`src/rtl/mem_wb_skid_if.sv`:
```
// MEM->WB stage bus: MEM-side capture signals, WB-side delivery signals and both handshakes.
// master = the surrounding pipeline (MEM producer plus WB consumer); slave = the stage itself.
interface mem_wb_skid_if #(
  parameter int D_WIDTH = 32,
  parameter int RF_SIZE = 5
);
  logic               in_valid;
  logic               in_ready;
  logic [D_WIDTH-1:0] alu_out_mem;
  logic [D_WIDTH-1:0] r_data_mem;
  logic [RF_SIZE-1:0] rd_mem;
  logic               reg_write_mem;
  logic               mem_to_reg_mem;
  logic [2:0]         load_fmt_mem;

  logic               out_valid;
  logic               out_ready;
  logic [D_WIDTH-1:0] alu_out_wb;
  logic [D_WIDTH-1:0] mem_data_wb;
  logic [D_WIDTH-1:0] wb_data_wb;
  logic [RF_SIZE-1:0] rd_wb;
  logic               reg_write_wb;
  logic               mem_to_reg_wb;

  modport master (
    output in_valid, alu_out_mem, r_data_mem, rd_mem, reg_write_mem,
           mem_to_reg_mem, load_fmt_mem, out_ready,
    input  in_ready, out_valid, alu_out_wb, mem_data_wb, wb_data_wb,
           rd_wb, reg_write_wb, mem_to_reg_wb
  );

  modport slave (
    input  in_valid, alu_out_mem, r_data_mem, rd_mem, reg_write_mem,
           mem_to_reg_mem, load_fmt_mem, out_ready,
    output in_ready, out_valid, alu_out_wb, mem_data_wb, wb_data_wb,
           rd_wb, reg_write_wb, mem_to_reg_wb
  );
endinterface

```
`src/rtl/mem_wb_skid.sv`:
```
// MEM->WB pipeline register with a 2-entry skid buffer (MAIN drives WB, SKID absorbs
// the entry that arrives while WB stalls). Load data is formatted as it is captured.
module mem_wb_skid #(
  parameter int D_WIDTH = 32,
  parameter int RF_SIZE = 5
) (
  input  logic          clk,
  input  logic          rst_n,
  input  logic          flush,
  mem_wb_skid_if.slave  bus
);

  typedef enum logic [2:0] {
    FMT_LB  = 3'd0,
    FMT_LH  = 3'd1,
    FMT_LW  = 3'd2,
    FMT_LBU = 3'd4,
    FMT_LHU = 3'd5
  } load_fmt_e;

  typedef enum logic [1:0] {
    EMPTY = 2'd0,
    ONE   = 2'd1,
    FULL  = 2'd2
  } state_e;

  typedef struct packed {
    logic [D_WIDTH-1:0] alu_out;
    logic [D_WIDTH-1:0] mem_data;
    logic [RF_SIZE-1:0] rd;
    logic               reg_write;
    logic               mem_to_reg;
  } entry_t;

  // Lane selection works on the low word only; a misaligned halfword still
  // uses lane addr[1] and never traps.
  function automatic logic [D_WIDTH-1:0] format_load(
    input logic [2:0]         fmt,
    input logic [1:0]         lane,
    input logic [D_WIDTH-1:0] word
  );
    logic [7:0]  byte_sel;
    logic [15:0] half_sel;
    case (lane)
      2'd0:    byte_sel = word[7:0];
      2'd1:    byte_sel = word[15:8];
      2'd2:    byte_sel = word[23:16];
      default: byte_sel = word[31:24];
    endcase
    half_sel = lane[1] ? word[31:16] : word[15:0];
    case (fmt)
      FMT_LB:  return {{(D_WIDTH-8){byte_sel[7]}}, byte_sel};
      FMT_LH:  return {{(D_WIDTH-16){half_sel[15]}}, half_sel};
      FMT_LBU: return {{(D_WIDTH-8){1'b0}}, byte_sel};
      FMT_LHU: return {{(D_WIDTH-16){1'b0}}, half_sel};
      default: return word;
    endcase
  endfunction

  state_e state, state_next;
  logic   in_ready_q;
  entry_t main_q, skid_q, in_entry;
  logic   out_valid;
  logic   accept, consume;
  logic   load_main_in, load_main_skid, load_skid;

  assign in_entry = '{
    alu_out:    bus.alu_out_mem,
    mem_data:   format_load(bus.load_fmt_mem, bus.alu_out_mem[1:0], bus.r_data_mem),
    rd:         bus.rd_mem,
    reg_write:  bus.reg_write_mem,
    mem_to_reg: bus.mem_to_reg_mem
  };

  assign out_valid = (state != EMPTY);
  assign accept    = bus.in_valid & in_ready_q;
  assign consume   = out_valid & bus.out_ready;

  always_comb begin
    // NOTE: every output of this block gets a default first so no path leaves a latch.
    state_next     = state;
    load_main_in   = 1'b0;
    load_main_skid = 1'b0;
    load_skid      = 1'b0;
    if (flush) begin
      state_next = EMPTY;
    end else begin
      case (state)
        EMPTY: begin
          if (accept) begin
            state_next   = ONE;
            load_main_in = 1'b1;
          end
        end
        ONE: begin
          case ({accept, consume})
            2'b10: begin
              state_next = FULL;
              load_skid  = 1'b1;
            end
            2'b01:   state_next   = EMPTY;
            2'b11:   load_main_in = 1'b1;
            default: ;
          endcase
        end
        FULL: begin
          if (consume) begin
            state_next     = ONE;
            load_main_skid = 1'b1;
          end
        end
        default: state_next = EMPTY;
      endcase
    end
  end

  // in_ready comes straight from a flop: it is low in FULL, so no accept can
  // ever race a full buffer.
  always_ff @(posedge clk or negedge rst_n) begin
    // NOTE: sequential state uses non-blocking assignments so every flop samples pre-edge values.
    if (!rst_n) begin
      state      <= EMPTY;
      in_ready_q <= 1'b0;
    end else begin
      state      <= state_next;
      in_ready_q <= (state_next != FULL);
    end
  end

  always_ff @(posedge clk or negedge rst_n) begin
    // NOTE: the entry registers are reset because they drive the WB outputs, which must read zero in reset.
    if (!rst_n) begin
      main_q <= '0;
      skid_q <= '0;
    end else begin
      if (load_main_in) begin
        main_q <= in_entry;
      end else if (load_main_skid) begin
        main_q <= skid_q;
      end
      if (load_skid) begin
        skid_q <= in_entry;
      end
    end
  end

  assign bus.in_ready      = in_ready_q;
  assign bus.out_valid     = out_valid;
  assign bus.alu_out_wb    = main_q.alu_out;
  assign bus.mem_data_wb   = main_q.mem_data;
  assign bus.wb_data_wb    = main_q.mem_to_reg ? main_q.mem_data : main_q.alu_out;
  assign bus.rd_wb         = main_q.rd;
  assign bus.mem_to_reg_wb = main_q.mem_to_reg;
  assign bus.reg_write_wb  = out_valid & main_q.reg_write & (|main_q.rd);

endmodule
```
`src/flat_wrapper.sv`:
```
// flat-port wrapper written by rule: the top's interface ports become plain ports
module mem_wb_skid_flat 
#(
  parameter int D_WIDTH = 32,
  parameter int RF_SIZE = 5
)
  (clk, rst_n, flush, bus_in_valid, bus_alu_out_mem, bus_r_data_mem, bus_rd_mem, bus_reg_write_mem, bus_mem_to_reg_mem, bus_load_fmt_mem, bus_out_ready, bus_in_ready, bus_out_valid, bus_alu_out_wb, bus_mem_data_wb, bus_wb_data_wb, bus_rd_wb, bus_reg_write_wb, bus_mem_to_reg_wb);
  mem_wb_skid_if #(.D_WIDTH(D_WIDTH), .RF_SIZE(RF_SIZE)) bus_i ();
  input  logic clk;
  input  logic rst_n;
  input  logic flush;
  input wire logic [$bits(bus_i.in_valid)-1:0] bus_in_valid;
  input wire logic [$bits(bus_i.alu_out_mem)-1:0] bus_alu_out_mem;
  input wire logic [$bits(bus_i.r_data_mem)-1:0] bus_r_data_mem;
  input wire logic [$bits(bus_i.rd_mem)-1:0] bus_rd_mem;
  input wire logic [$bits(bus_i.reg_write_mem)-1:0] bus_reg_write_mem;
  input wire logic [$bits(bus_i.mem_to_reg_mem)-1:0] bus_mem_to_reg_mem;
  input wire logic [$bits(bus_i.load_fmt_mem)-1:0] bus_load_fmt_mem;
  input wire logic [$bits(bus_i.out_ready)-1:0] bus_out_ready;
  output wire logic [$bits(bus_i.in_ready)-1:0] bus_in_ready;
  output wire logic [$bits(bus_i.out_valid)-1:0] bus_out_valid;
  output wire logic [$bits(bus_i.alu_out_wb)-1:0] bus_alu_out_wb;
  output wire logic [$bits(bus_i.mem_data_wb)-1:0] bus_mem_data_wb;
  output wire logic [$bits(bus_i.wb_data_wb)-1:0] bus_wb_data_wb;
  output wire logic [$bits(bus_i.rd_wb)-1:0] bus_rd_wb;
  output wire logic [$bits(bus_i.reg_write_wb)-1:0] bus_reg_write_wb;
  output wire logic [$bits(bus_i.mem_to_reg_wb)-1:0] bus_mem_to_reg_wb;
  assign bus_i.in_valid = bus_in_valid;
  assign bus_i.alu_out_mem = bus_alu_out_mem;
  assign bus_i.r_data_mem = bus_r_data_mem;
  assign bus_i.rd_mem = bus_rd_mem;
  assign bus_i.reg_write_mem = bus_reg_write_mem;
  assign bus_i.mem_to_reg_mem = bus_mem_to_reg_mem;
  assign bus_i.load_fmt_mem = bus_load_fmt_mem;
  assign bus_i.out_ready = bus_out_ready;
  assign bus_in_ready = bus_i.in_ready;
  assign bus_out_valid = bus_i.out_valid;
  assign bus_alu_out_wb = bus_i.alu_out_wb;
  assign bus_mem_data_wb = bus_i.mem_data_wb;
  assign bus_wb_data_wb = bus_i.wb_data_wb;
  assign bus_rd_wb = bus_i.rd_wb;
  assign bus_reg_write_wb = bus_i.reg_write_wb;
  assign bus_mem_to_reg_wb = bus_i.mem_to_reg_wb;
  mem_wb_skid #(.D_WIDTH(D_WIDTH), .RF_SIZE(RF_SIZE)) u_core (.clk(clk), .rst_n(rst_n), .flush(flush), .bus(bus_i));
endmodule
```
`config.mk`:
```
export PLATFORM = asap7
export DESIGN_NAME = mem_wb_skid_flat
export DESIGN_NICKNAME = d
export VERILOG_FILES = /design/src/rtl/mem_wb_skid_if.sv /design/src/rtl/mem_wb_skid.sv /design/src/flat_wrapper.sv
export SDC_FILE = /design/constraint.sdc
export NUM_CORES = 1
export LEC_CHECK = 0
export BUFFER_PORTS_ARGS = -buffer_cell BUFx2_ASAP7_75t_R
export CAP_MARGIN = 0
export CORE_MARGIN = 1
export CORE_UTILIZATION = 40
export CORNER = WC
export CTS_BUF_LIST = BUFx4_ASAP7_75t_R BUFx8_ASAP7_75t_R BUFx16f_ASAP7_75t_R
export CTS_CLUSTER_DIAMETER = 30
export DETAILED_ROUTE_END_ITERATION = 16
export GPL_TIMING_DRIVEN = 0
export SLEW_MARGIN = 30
export SYNTH_ARGS = -nofsm -noshare
export SYNTH_HDL_FRONTEND = slang
export SYNTH_SLANG_ARGS = --single-unit
```
`constraint.sdc`:
```
# times in ps, capacitances in fF
create_clock -name clk -period 670 [get_ports clk]
set_clock_uncertainty 5 [all_clocks]
set_input_delay 33.5 -clock clk [delete_from_list [all_inputs] [get_ports clk]]
set_output_delay 33.5 -clock clk [all_outputs]
set_load 3 [all_outputs]
```
==> results of run 1 <==
where the power goes:
| group | internal, mW | switching (mW) |
|---|---|---|
| registers | 0.246 | 0.0340 |
| clock network | 0.150 | 0.0937 |
| logic | 0.176 | 0.148 |
| total | 0.573 | 0.276 |
placed cells by master (no fill, tap or decap), types with 4 or more instances in the layout:
cell	count
INVx1	114
AO221x1	13
AO221x2	10
AND3x1	23
INVx3	4
AND2x2	44
OA211x2	48
OAI21x1	17
DFFASRHQNx1	145
OR4x1	5
NOR2x1	42
AOI22x1	6
OR3x1	29
BUFx16f	16
AO32x1	18
NAND2x1	83
TIEHIx1	145
OA22x2	9
BUFx2	618
AO21x1	89
OA21x2	54
layer usage:
| layer | vias up | GRT usage, % | routed length (µm) |
|---|---|---|---|
| M2 | 5989 | 25.9 | 1320 |
| M6 | 0 | 0 | 0 |
| M1 | 4147 | - | - |
| M5 | 0 | 2.72 | 99 |
| M3 | 765 | 22.2 | 1710 |
| M4 | 122 | 2.62 | 335 |
| M7 | - | 0 | 0 |
cell type report:
class	instances	area, µm²
clock buffer	19	5.51
tie	145	6.34
fill	1690	124
clock inverter	12	1.24
inverter	114	4.99
buffer	132	9.97
sequential	145	55.0
tap	128	3.73
timing repair buffer	497	37.5
multi-input combinational	510	51.1
per-stage QoR:
step                      util, %  setup slack [ps]  cells  power (mW)  hold WS, ps
after floorplan                 -               185   1046       0.492        0.252
after global placement       48.2               121   1355       0.566         66.9
after detailed placement     48.6               115   1358       0.569         64.4
after CTS                    57.7              79.5   1668       0.849        -42.2
after global routing         58.5              62.0   1702       0.878       0.0380
final                        58.5              80.0   1702       0.851         2.16
state kept, by name (all words and copies together) (netlist names):
signal	cells
u_core.state	2
u_core.bus.mem_to_reg_wb	1
u_core.bus.rd_wb	5
u_core.bus.mem_data_wb	32
u_core.skid_q	71
u_core.bus.in_ready	1
u_core.bus.alu_out_wb	32
u_core.main_q	1
worst max path at each step:
stage / from / endpoint / slack, ps / cells after the start
after floorplan: u_core.state[0] / u_core.bus.mem_data_wb[27] / 185 / 7
after CTS: u_core.state[1] / u_core.bus.mem_data_wb[30] / 79 / 7
after global placement: u_core.state[1] / u_core.bus.mem_data_wb[28] / 121 / 6
after global routing: u_core.state[1] / u_core.bus.mem_data_wb[30] / 62 / 7
after detailed placement: u_core.state[1] / u_core.bus.mem_data_wb[27] / 115 / 6
final: u_core.state[1] / u_core.bus.mem_data_wb[30] / 80 / 7
logic make-up after synthesis:
family	count (synthesis)	synth area share (%)
AO/OA/AOI/OAI	272	24.6
XOR/XNOR	1	0.132
buffers and inverters	246	12.4
flip-flops	145	45.4
other	1	0.0361
AND/OR/NAND/NOR	237	17.5
worst max-delay path: stages, from the launching register on:
cell	delay (ps)
DFFASRHQNx1	117
INVx1	43
AND4x1	77
BUFx2	72
BUFx2	67
BUFx2	77
AO221x2	63
BUFx2	27
==> flow_summary_export.csv, run 1 <==
group,metric,value,unit
power_and_ir_drop,ir_worst_vdd,2.36,mV
placed_design,dp.final_hpwl,2.47,mm
logic_synthesis,avgSynthCellArea,0.134,µm²
critical_path,required,789,ps
critical_path,path_max_fanout,10,
clock_tree,ctsHoldBuffers,279,
clock_tree,insertion_delay,161,ps
timing,finalSetupViolations,0,
logic_synthesis,ys.flop_type,"DFFASRHQNx1",
global_routing,overflow,0,
routing,antenna_left,0,
critical_path,cp-end-kind,"register",
clock_tree,cts_buffers,17,
floorplan,initial_core_util,40.4,%
critical_path,cp-start-kind,"register",
logic_synthesis,synth_common_cells,"DFFASRHQNx1, BUFx2, INVx1",
critical_path,ff2ff_path_depth,7,
logic_synthesis,yosysMostFrequentCell,"DFFASRHQNx1",
clock_tree,tritoncts,"done",
routing,drt-wirelength-per-cell,2.03,µm
routing,drtIter0Drc,257,
routing,viasPerCell,6.48,
routing,wirelength,3.46,mm
timing,min_period_over_period,88.1,%
run_status,status,"completed",
cells_and_area,synthToLayoutAreaGrowth,44.8,%
clock_tree,cts_sinks,145,
placed_design,gp_congestion,0.561,
timing,worst_pin_slew,160,ps
logic_synthesis,synth_area_leaders,"DFFASRHQNx1, BUFx2, AO21x1",
routing,drt_first_pass_iters,4,
timing,tns,0,ps
placed_design,placed_area,146,µm²
logic_synthesis,yosysSeqAreaShare,45.4,%
floorplan,core,300,µm²
timing,maxSlewHeadroom,50.1,%
placed_design,io_buffers,181,
routing,route.detailed.drc,0,
logic_synthesis,netlist_area,121,µm²
clock_tree,htreeDepth,4,
logic_synthesis,syn_inst,902,
timing,fmax,1690,MHz
cells_and_area,postLayoutCellArea,175,µm²
global_routing,grt_pass1_wl,5.25,mm
critical_path,critPathKind,"reg2reg",
critical_path,r2r_end,"u_core.bus.mem_data_wb[30]",
cells_and_area,antenna_cells,0,
cells_and_area,nets,1641,
clock_tree,path_clk_slew,22,ps
global_routing,grt_max_degree,52,
logic_synthesis,yosys_register_bits,145,
routing,num_vias,11023,
floorplan,die-area,376,µm²
hold_path,min_path_type,"in2async",
cells_and_area,layout-drive-gt1-share,52.9,%
floorplan,fp-row-count,64,
floorplan,die_x,19.4,µm
timing,timing.final.hold_violations,0,
logic_synthesis,ys_warn_count,1,
global_routing,grt_pass1_vias,9959,
logic_synthesis,synthArstFlopShare,100,%
critical_path,rr_startpoint,"u_core.state[1]",
timing,slew_viol_final,0,
timing,period_minus_slack,590,ps
global_routing,grt.total_usage,11.0,%
logic_synthesis,yosysTopAreaCellShare,45.4,%
power_and_ir_drop,p_per_area,4850,mW/mm²
power_and_ir_drop,power_leakage,1830,nW
clock_tree,clk_path_buf_depth,2,
logic_synthesis,ys_types,34,
flow_run,max-cap-violations,0,
floorplan,top_level_ports,184,
critical_path,ff2ff_setup_slack,80,ps
clock_tree,root_buffer,"BUFx4",
floorplan,die_y,19.4,µm
timing,rsz0062_at_grt,"false",
clock_tree,post-cts-setup-buffers,0,
logic_synthesis,yosysTopAreaCell,"DFFASRHQNx1",
critical_path,critPathArrivalTime,709,ps
Note: power is estimated with default switching activity, not from simulation.
==> inputs of run 2 (changes only) <==
--- a/config.mk
+++ b/config.mk
@@ -14,6 +14,8 @@
 export CTS_CLUSTER_DIAMETER = 30
 export DETAILED_ROUTE_END_ITERATION = 16
 export GPL_TIMING_DRIVEN = 0
+export RECOVER_POWER = 50
+export SETUP_SLACK_MARGIN = 15.0
 export SLEW_MARGIN = 30
 export SYNTH_ARGS = -nofsm -noshare
 export SYNTH_HDL_FRONTEND = slang
==> flow_summary_export.csv, run 2 (synthesized netlist as in run 1, its figures left out) <==
group,metric,value,unit
clock_tree,clk_path_buf_depth,2,
global_routing,grt_pass1_wl,5.25,mm
critical_path,critPathKind,"reg2reg",
timing,finalSetupViolations,0,
clock_tree,htreeDepth,4,
cells_and_area,antenna_cells,0,
routing,drt-wirelength-per-cell,2.04,µm
timing,tns,0,ps
hold_path,min_path_type,"in2reg",
cells_and_area,synthToLayoutAreaGrowth,44.1,%
cells_and_area,final_common_cell,"BUFx2",
routing,wl_m4,344,µm
timing,fmax,1690,MHz
timing,timing.final.hold_violations,0,
global_routing,overflow,0,
clock_tree,tritoncts,"done",
placed_design,post-place-ws,115,ps
timing,worst_pin_slew,358,ps
routing,num_vias,11138,
critical_path,required,788,ps
floorplan,fp-row-count,64,
timing,period_minus_slack,592,ps
placed_design,dp.final_hpwl,2.47,mm
cells_and_area,nets,1641,
critical_path,cp-start-kind,"register",
routing,antenna_left,0,
critical_path,ff2ff_setup_slack,78,ps
routing,drt_first_pass_iters,4,
floorplan,initial_core_util,40.4,%
clock_tree,cts_sinks,145,
power_and_ir_drop,ir_worst_vdd,2.36,mV
clock_tree,root_buffer,"BUFx4",
routing,viasPerCell,6.54,
cells_and_area,num-fill-cells,1693,
timing,hold_ws,4.05,ps
routing,drtIter0Drc,302,
power_and_ir_drop,p_total,0.849,mW
floorplan,die_y,19.4,µm
routing,wirelength,3.47,mm
clock_tree,cts_buffers,17,
timing,min_period_over_period,88.4,%
placed_design,gp_congestion,0.561,
timing,worst_slack,77.9,ps
cells_and_area,regMostFlops,"u_core.skid_q",
power_and_ir_drop,p_per_area,4870,mW/mm²
run_status,violations,"slew limit",
floorplan,core,300,µm²
routing,wl_m3,1.71,mm
routing,route.detailed.drc,0,
run_status,status,"finished, violations left",
cells_and_area,final_cell_mix,"BUFx2, DFFASRHQNx1, TIEHIx1, INVx1, AO21x1",
cells_and_area,final_util,58.2,%
clock_tree,post-cts-setup-buffers,0,
floorplan,die_x,19.4,µm
critical_path,path_max_fanout,10,
timing,maxSlewHeadroom,-11.9,%
critical_path,critPathArrivalTime,711,ps
cells_and_area,layout-drive-gt1-share,52.9,%
placed_design,io_buffers,181,
clock_tree,insertion_delay,161,ps
floorplan,top_level_ports,184,
routing,wl_m2,1.31,mm
power_and_ir_drop,power_leakage,1800,nW
global_routing,grt.total_usage,11.0,%
clock_tree,path_clk_slew,22,ps
cells_and_area,largest_reg_flops,71,
timing,slew_viol_final,142,
flow_run,max-cap-violations,0,
clock_tree,ctsHoldBuffers,279,
floorplan,die-area,376,µm²
timing,rsz0062_at_grt,"false",
global_routing,grt_max_degree,52,
global_routing,grt_pass1_vias,9959,
critical_path,cp-end-kind,"register",
==> run 2: cell count changes in the layout (fill, tap and decap cells not counted) <==
cell and change:
BUFx24 -2, BUFx2 +3, BUFx4 +1, BUFx8 -1, BUFx6f -1
==> run 2: routing by layer <==
layer  vias up  share of wire (%)  global-route usage, %
M4         118                9.9                   2.62
M5           2                2.8                   2.72
M1        4147                  -                      -
M7           -                  0                      0
M6           0                  0                      0
M3         805                 49                   22.2
M2        6066                 38                   25.9
==> run 2: stage by stage <==
stage / instances / instance area (µm²)
after floorplan: 1046 / 127
after global placement: 1355 / 144
after detailed placement: 1358 / 146
after CTS: 1668 / 173
after global routing: 1702 / 174
final: 1702 / 174
==> run 2: worst paths after layout <==
| kind | startpoint | end | cells after the start |
|---|---|---|---|
| setup / recovery | u_core.state[1] | u_core.bus.mem_data_wb[30] | 7 |
| hold / removal | bus_r_data_mem[25] | u_core.skid_q[32] | 5 |
| setup reg to reg | u_core.state[1] | u_core.bus.mem_data_wb[30] | 7 |
| hold reg to reg | u_core.skid_q[10] | u_core.bus.mem_data_wb[3] | 2 |
| max in group asynchronous | rst_n | u_core.skid_q[19] | 6 |
| min in group asynchronous | rst_n | u_core.bus.alu_out_wb[24] | 6 |
==> run 2: area by class of cell <==
class,count,area (µm²),share of cell area (%)
sequential,145,55.0,31.5
buffer,132,9.97,5.72
tap,128,3.73,2.14
multi-input combinational,510,51.1,29.3
timing repair buffer,497,36.6,21.0
clock buffer,19,5.51,3.16
tie,145,6.34,3.64
clock inverter,12,1.24,0.710
inverter,114,4.99,2.86
==> run 2: where the power goes <==
part / total (mW) / switching (mW) / internal [mW]
registers: 0.281 / 0.0341 / 0.247
clock network: 0.243 / 0.0931 / 0.150
logic: 0.325 / 0.148 / 0.175
==> run 2: worst max-delay path, cell delays in order, from the launching register on <==
cell and delay [ps]:
DFFASRHQNx1 117, INVx1 44, AND4x1 77, BUFx2 72
BUFx2 67, BUFx2 77, AO221x2 63, BUFx2 27
==> inputs of run 3 (changes only) <==
==> constraint.sdc (replaced) <==
# times in ps, capacitances in fF
create_clock -name clk -period 615 [get_ports clk]
set_clock_uncertainty 5 [all_clocks]
set_input_delay 30.75 -clock clk [delete_from_list [all_inputs] [get_ports clk]]
set_output_delay 30.75 -clock clk [all_outputs]
set_load 3 [all_outputs]
==> flow_summary_export.csv, run 3 (synthesized netlist as in run 1, its figures left out) <==
group,metric,value,unit
routing,drtIter0Drc,285,
power_and_ir_drop,comb_power_share,38.3,%
critical_path,cp.depth,7,
hold_path,hold_start,"bus_load_fmt_mem[2]",
floorplan,fp-row-count,64,
timing,finalSetupViolations,0,
global_routing,grt_pass1_vias,9983,
critical_path,cpPeakStageDelay,127,ps
cells_and_area,layout-drive-gt1-share,53.0,%
power_and_ir_drop,ir_worst_vdd,2.57,mV
critical_path,crit_top_cell,"BUFx2",
critical_path,critPathArrivalTime,696,ps
clock_tree,htreeDepth,4,
power_and_ir_drop,p_sw,0.301,mW
routing,viasPerCell,6.52,
global_routing,grt_max_degree,52,
cells_and_area,final_common_cell,"BUFx2",
timing,worst_pin_slew,355,ps
cells_and_area,num-fill-cells,1683,
power_and_ir_drop,power_leakage,1810,nW
timing,min_period_over_period,93.9,%
critical_path,path_max_fanout,10,
power_and_ir_drop,internal_power,0.624,mW
cells_and_area,final_cell_mix,"BUFx2, DFFASRHQNx1, TIEHIx1, INVx1, AO21x1",
timing,rsz0062_at_grt,"false",
floorplan,die-area,376,µm²
timing,tns,0,ps
routing,antenna_left,0,
clock_tree,insertion_delay,161,ps
timing,slew_viol_final,149,
cells_and_area,final-seq-area,55.0,µm²
critical_path,crit_path_top_delay_cell,"DFFASRHQNx1",
critical_path,cp-start-kind,"register",
timing,fmax,1730,MHz
critical_path,cp-end-kind,"register",
routing,drt-wirelength-per-cell,2.03,µm
placed_design,gp_congestion,0.561,
floorplan,initial_core_util,40.4,%
timing,hold_ws,1.98,ps
flow_run,max-cap-violations,0,
clock_tree,cts_buffers,17,
clock_tree,root_buffer,"BUFx4",
routing,num_vias,11127,
placed_design,dp.final_hpwl,2.47,mm
routing,route.detailed.drc,0,
global_routing,grt_pass1_wl,5.26,mm
cells_and_area,antenna_cells,0,
timing,period_minus_slack,577,ps
cells_and_area,final_util,58.3,%
placed_design,io_buffers,181,
global_routing,overflow,0,
floorplan,top_level_ports,184,
floorplan,core,300,µm²
critical_path,rr_startpoint,"u_core.state[0]",
run_status,status,"finished, violations left",
cells_and_area,regMostFlops,"u_core.skid_q",
critical_path,worstSetupStartpoint,"u_core.state[0]",
critical_path,crit_family,"simple AND/OR/NAND/NOR gates",
critical_path,required,734,ps
floorplan,die_y,19.4,µm
floorplan,die_x,19.4,µm
hold_path,hold_depth,5,
routing,wirelength,3.46,mm
hold_path,min_path_type,"in2reg",
clock_tree,path_clk_slew,23,ps
cells_and_area,multi_input_area,51.1,µm²
cells_and_area,synthToLayoutAreaGrowth,44.4,%
routing,drt_first_pass_iters,4,
clock_tree,clk_path_buf_depth,2,
power_and_ir_drop,p_total,0.926,mW
critical_path,critPathKind,"reg2reg",
power_and_ir_drop,p_per_area,5300,mW/mm²
clock_tree,cts_sinks,145,
cells_and_area,nets,1645,
critical_path,cp_num_buf_inv,3,
power_and_ir_drop,sw_frac_of_total,32.5,%
clock_tree,tritoncts,"done",
run_status,violations,"slew limit",
timing,timing.final.hold_violations,0,
critical_path,ff2ff_path_depth,7,
placed_design,post-place-ws,60.3,ps
power_and_ir_drop,power_frac_clock,28.7,%
cells_and_area,largest_reg_flops,71,
critical_path,path_cells,"NOR2x2 -> OR5x1 -> BUFx3 -> NOR2x1 -> BUFx2 -> AO221x2 -> BUFx2",
power_and_ir_drop,p_seq_share,33.0,%
timing,worst_slack,37.7,ps
timing,maxSlewHeadroom,-11.1,%
global_routing,grt.total_usage,11.0,%
run 3: cell types whose count changed in the layout (fill, tap and decap cells not counted):
cell	delta
BUFx3	+1
BUFx2	+3
run 3: worst paths after layout:
| kind | endpoint | slack, ps |
|---|---|---|
| setup / recovery | u_core.bus.mem_data_wb[26] | 38 |
| hold / removal | u_core.skid_q[21] | 2 |
| setup reg to reg | u_core.bus.mem_data_wb[26] | 38 |
| hold reg to reg | u_core.bus.mem_data_wb[3] | 96 |
| max in group asynchronous | u_core.skid_q[55] | 228 |
| min in group asynchronous | u_core.bus.alu_out_wb[23] | 72 |
run 3: tightest hold or removal path: stages:
cell and delay [ps]:
BUFx2 19, BUFx2 27, OR5x1 36, NAND2x1 30, OA22x2 46
run 3: routing by layer:
layer  vias to the layer above  wire (µm)  track usage [%]
M7                           -          0                0
M6                           0          0                0
M5                           0        100             2.72
M4                         121        350             2.60
M3                         802       1710             22.3
M2                        6049       1300             25.9
M1                        4155          -                -
run 3: power groups by stage:
stage | clock network, mW | registers [mW] | logic [mW]
5_1_grt | 0.276 | 0.309 | 0.371
2_1_floorplan | 0 | 0.305 | 0.231
3_5_place_dp | 0 | 0.309 | 0.311
6_report | 0.266 | 0.306 | 0.354
4_1_cts | 0.268 | 0.306 | 0.352
3_3_place_gp | 0 | 0.310 | 0.307
run 3: timing repair:
| item | CTS | global route |
|---|---|---|
| endpoints found under the setup margin | 0 | 4 |
| hold endpoints to repair | 290 | 37 |
| hold buffers | 280 | 37 |
| setup buffers | 0 | 0 |
run 3: through the flow:
step	instances	instance area, µm²
finish	1706	175
global route	1706	175
CTS	1669	173
detailed placement	1358	146
global placement	1355	144
floorplan	1046	127
run 3: area by class of cell:
cell class / count / area share, %
Buffer: 132 / 5.71
Multi-Input combinational cell: 510 / 29.2
Tie cell: 145 / 3.63
Tap cell: 128 / 2.14
Clock inverter: 12 / 0.709
Sequential cell: 145 / 31.5
Timing Repair Buffer: 501 / 21.1
Inverter: 114 / 2.85
Clock buffer: 19 / 3.15
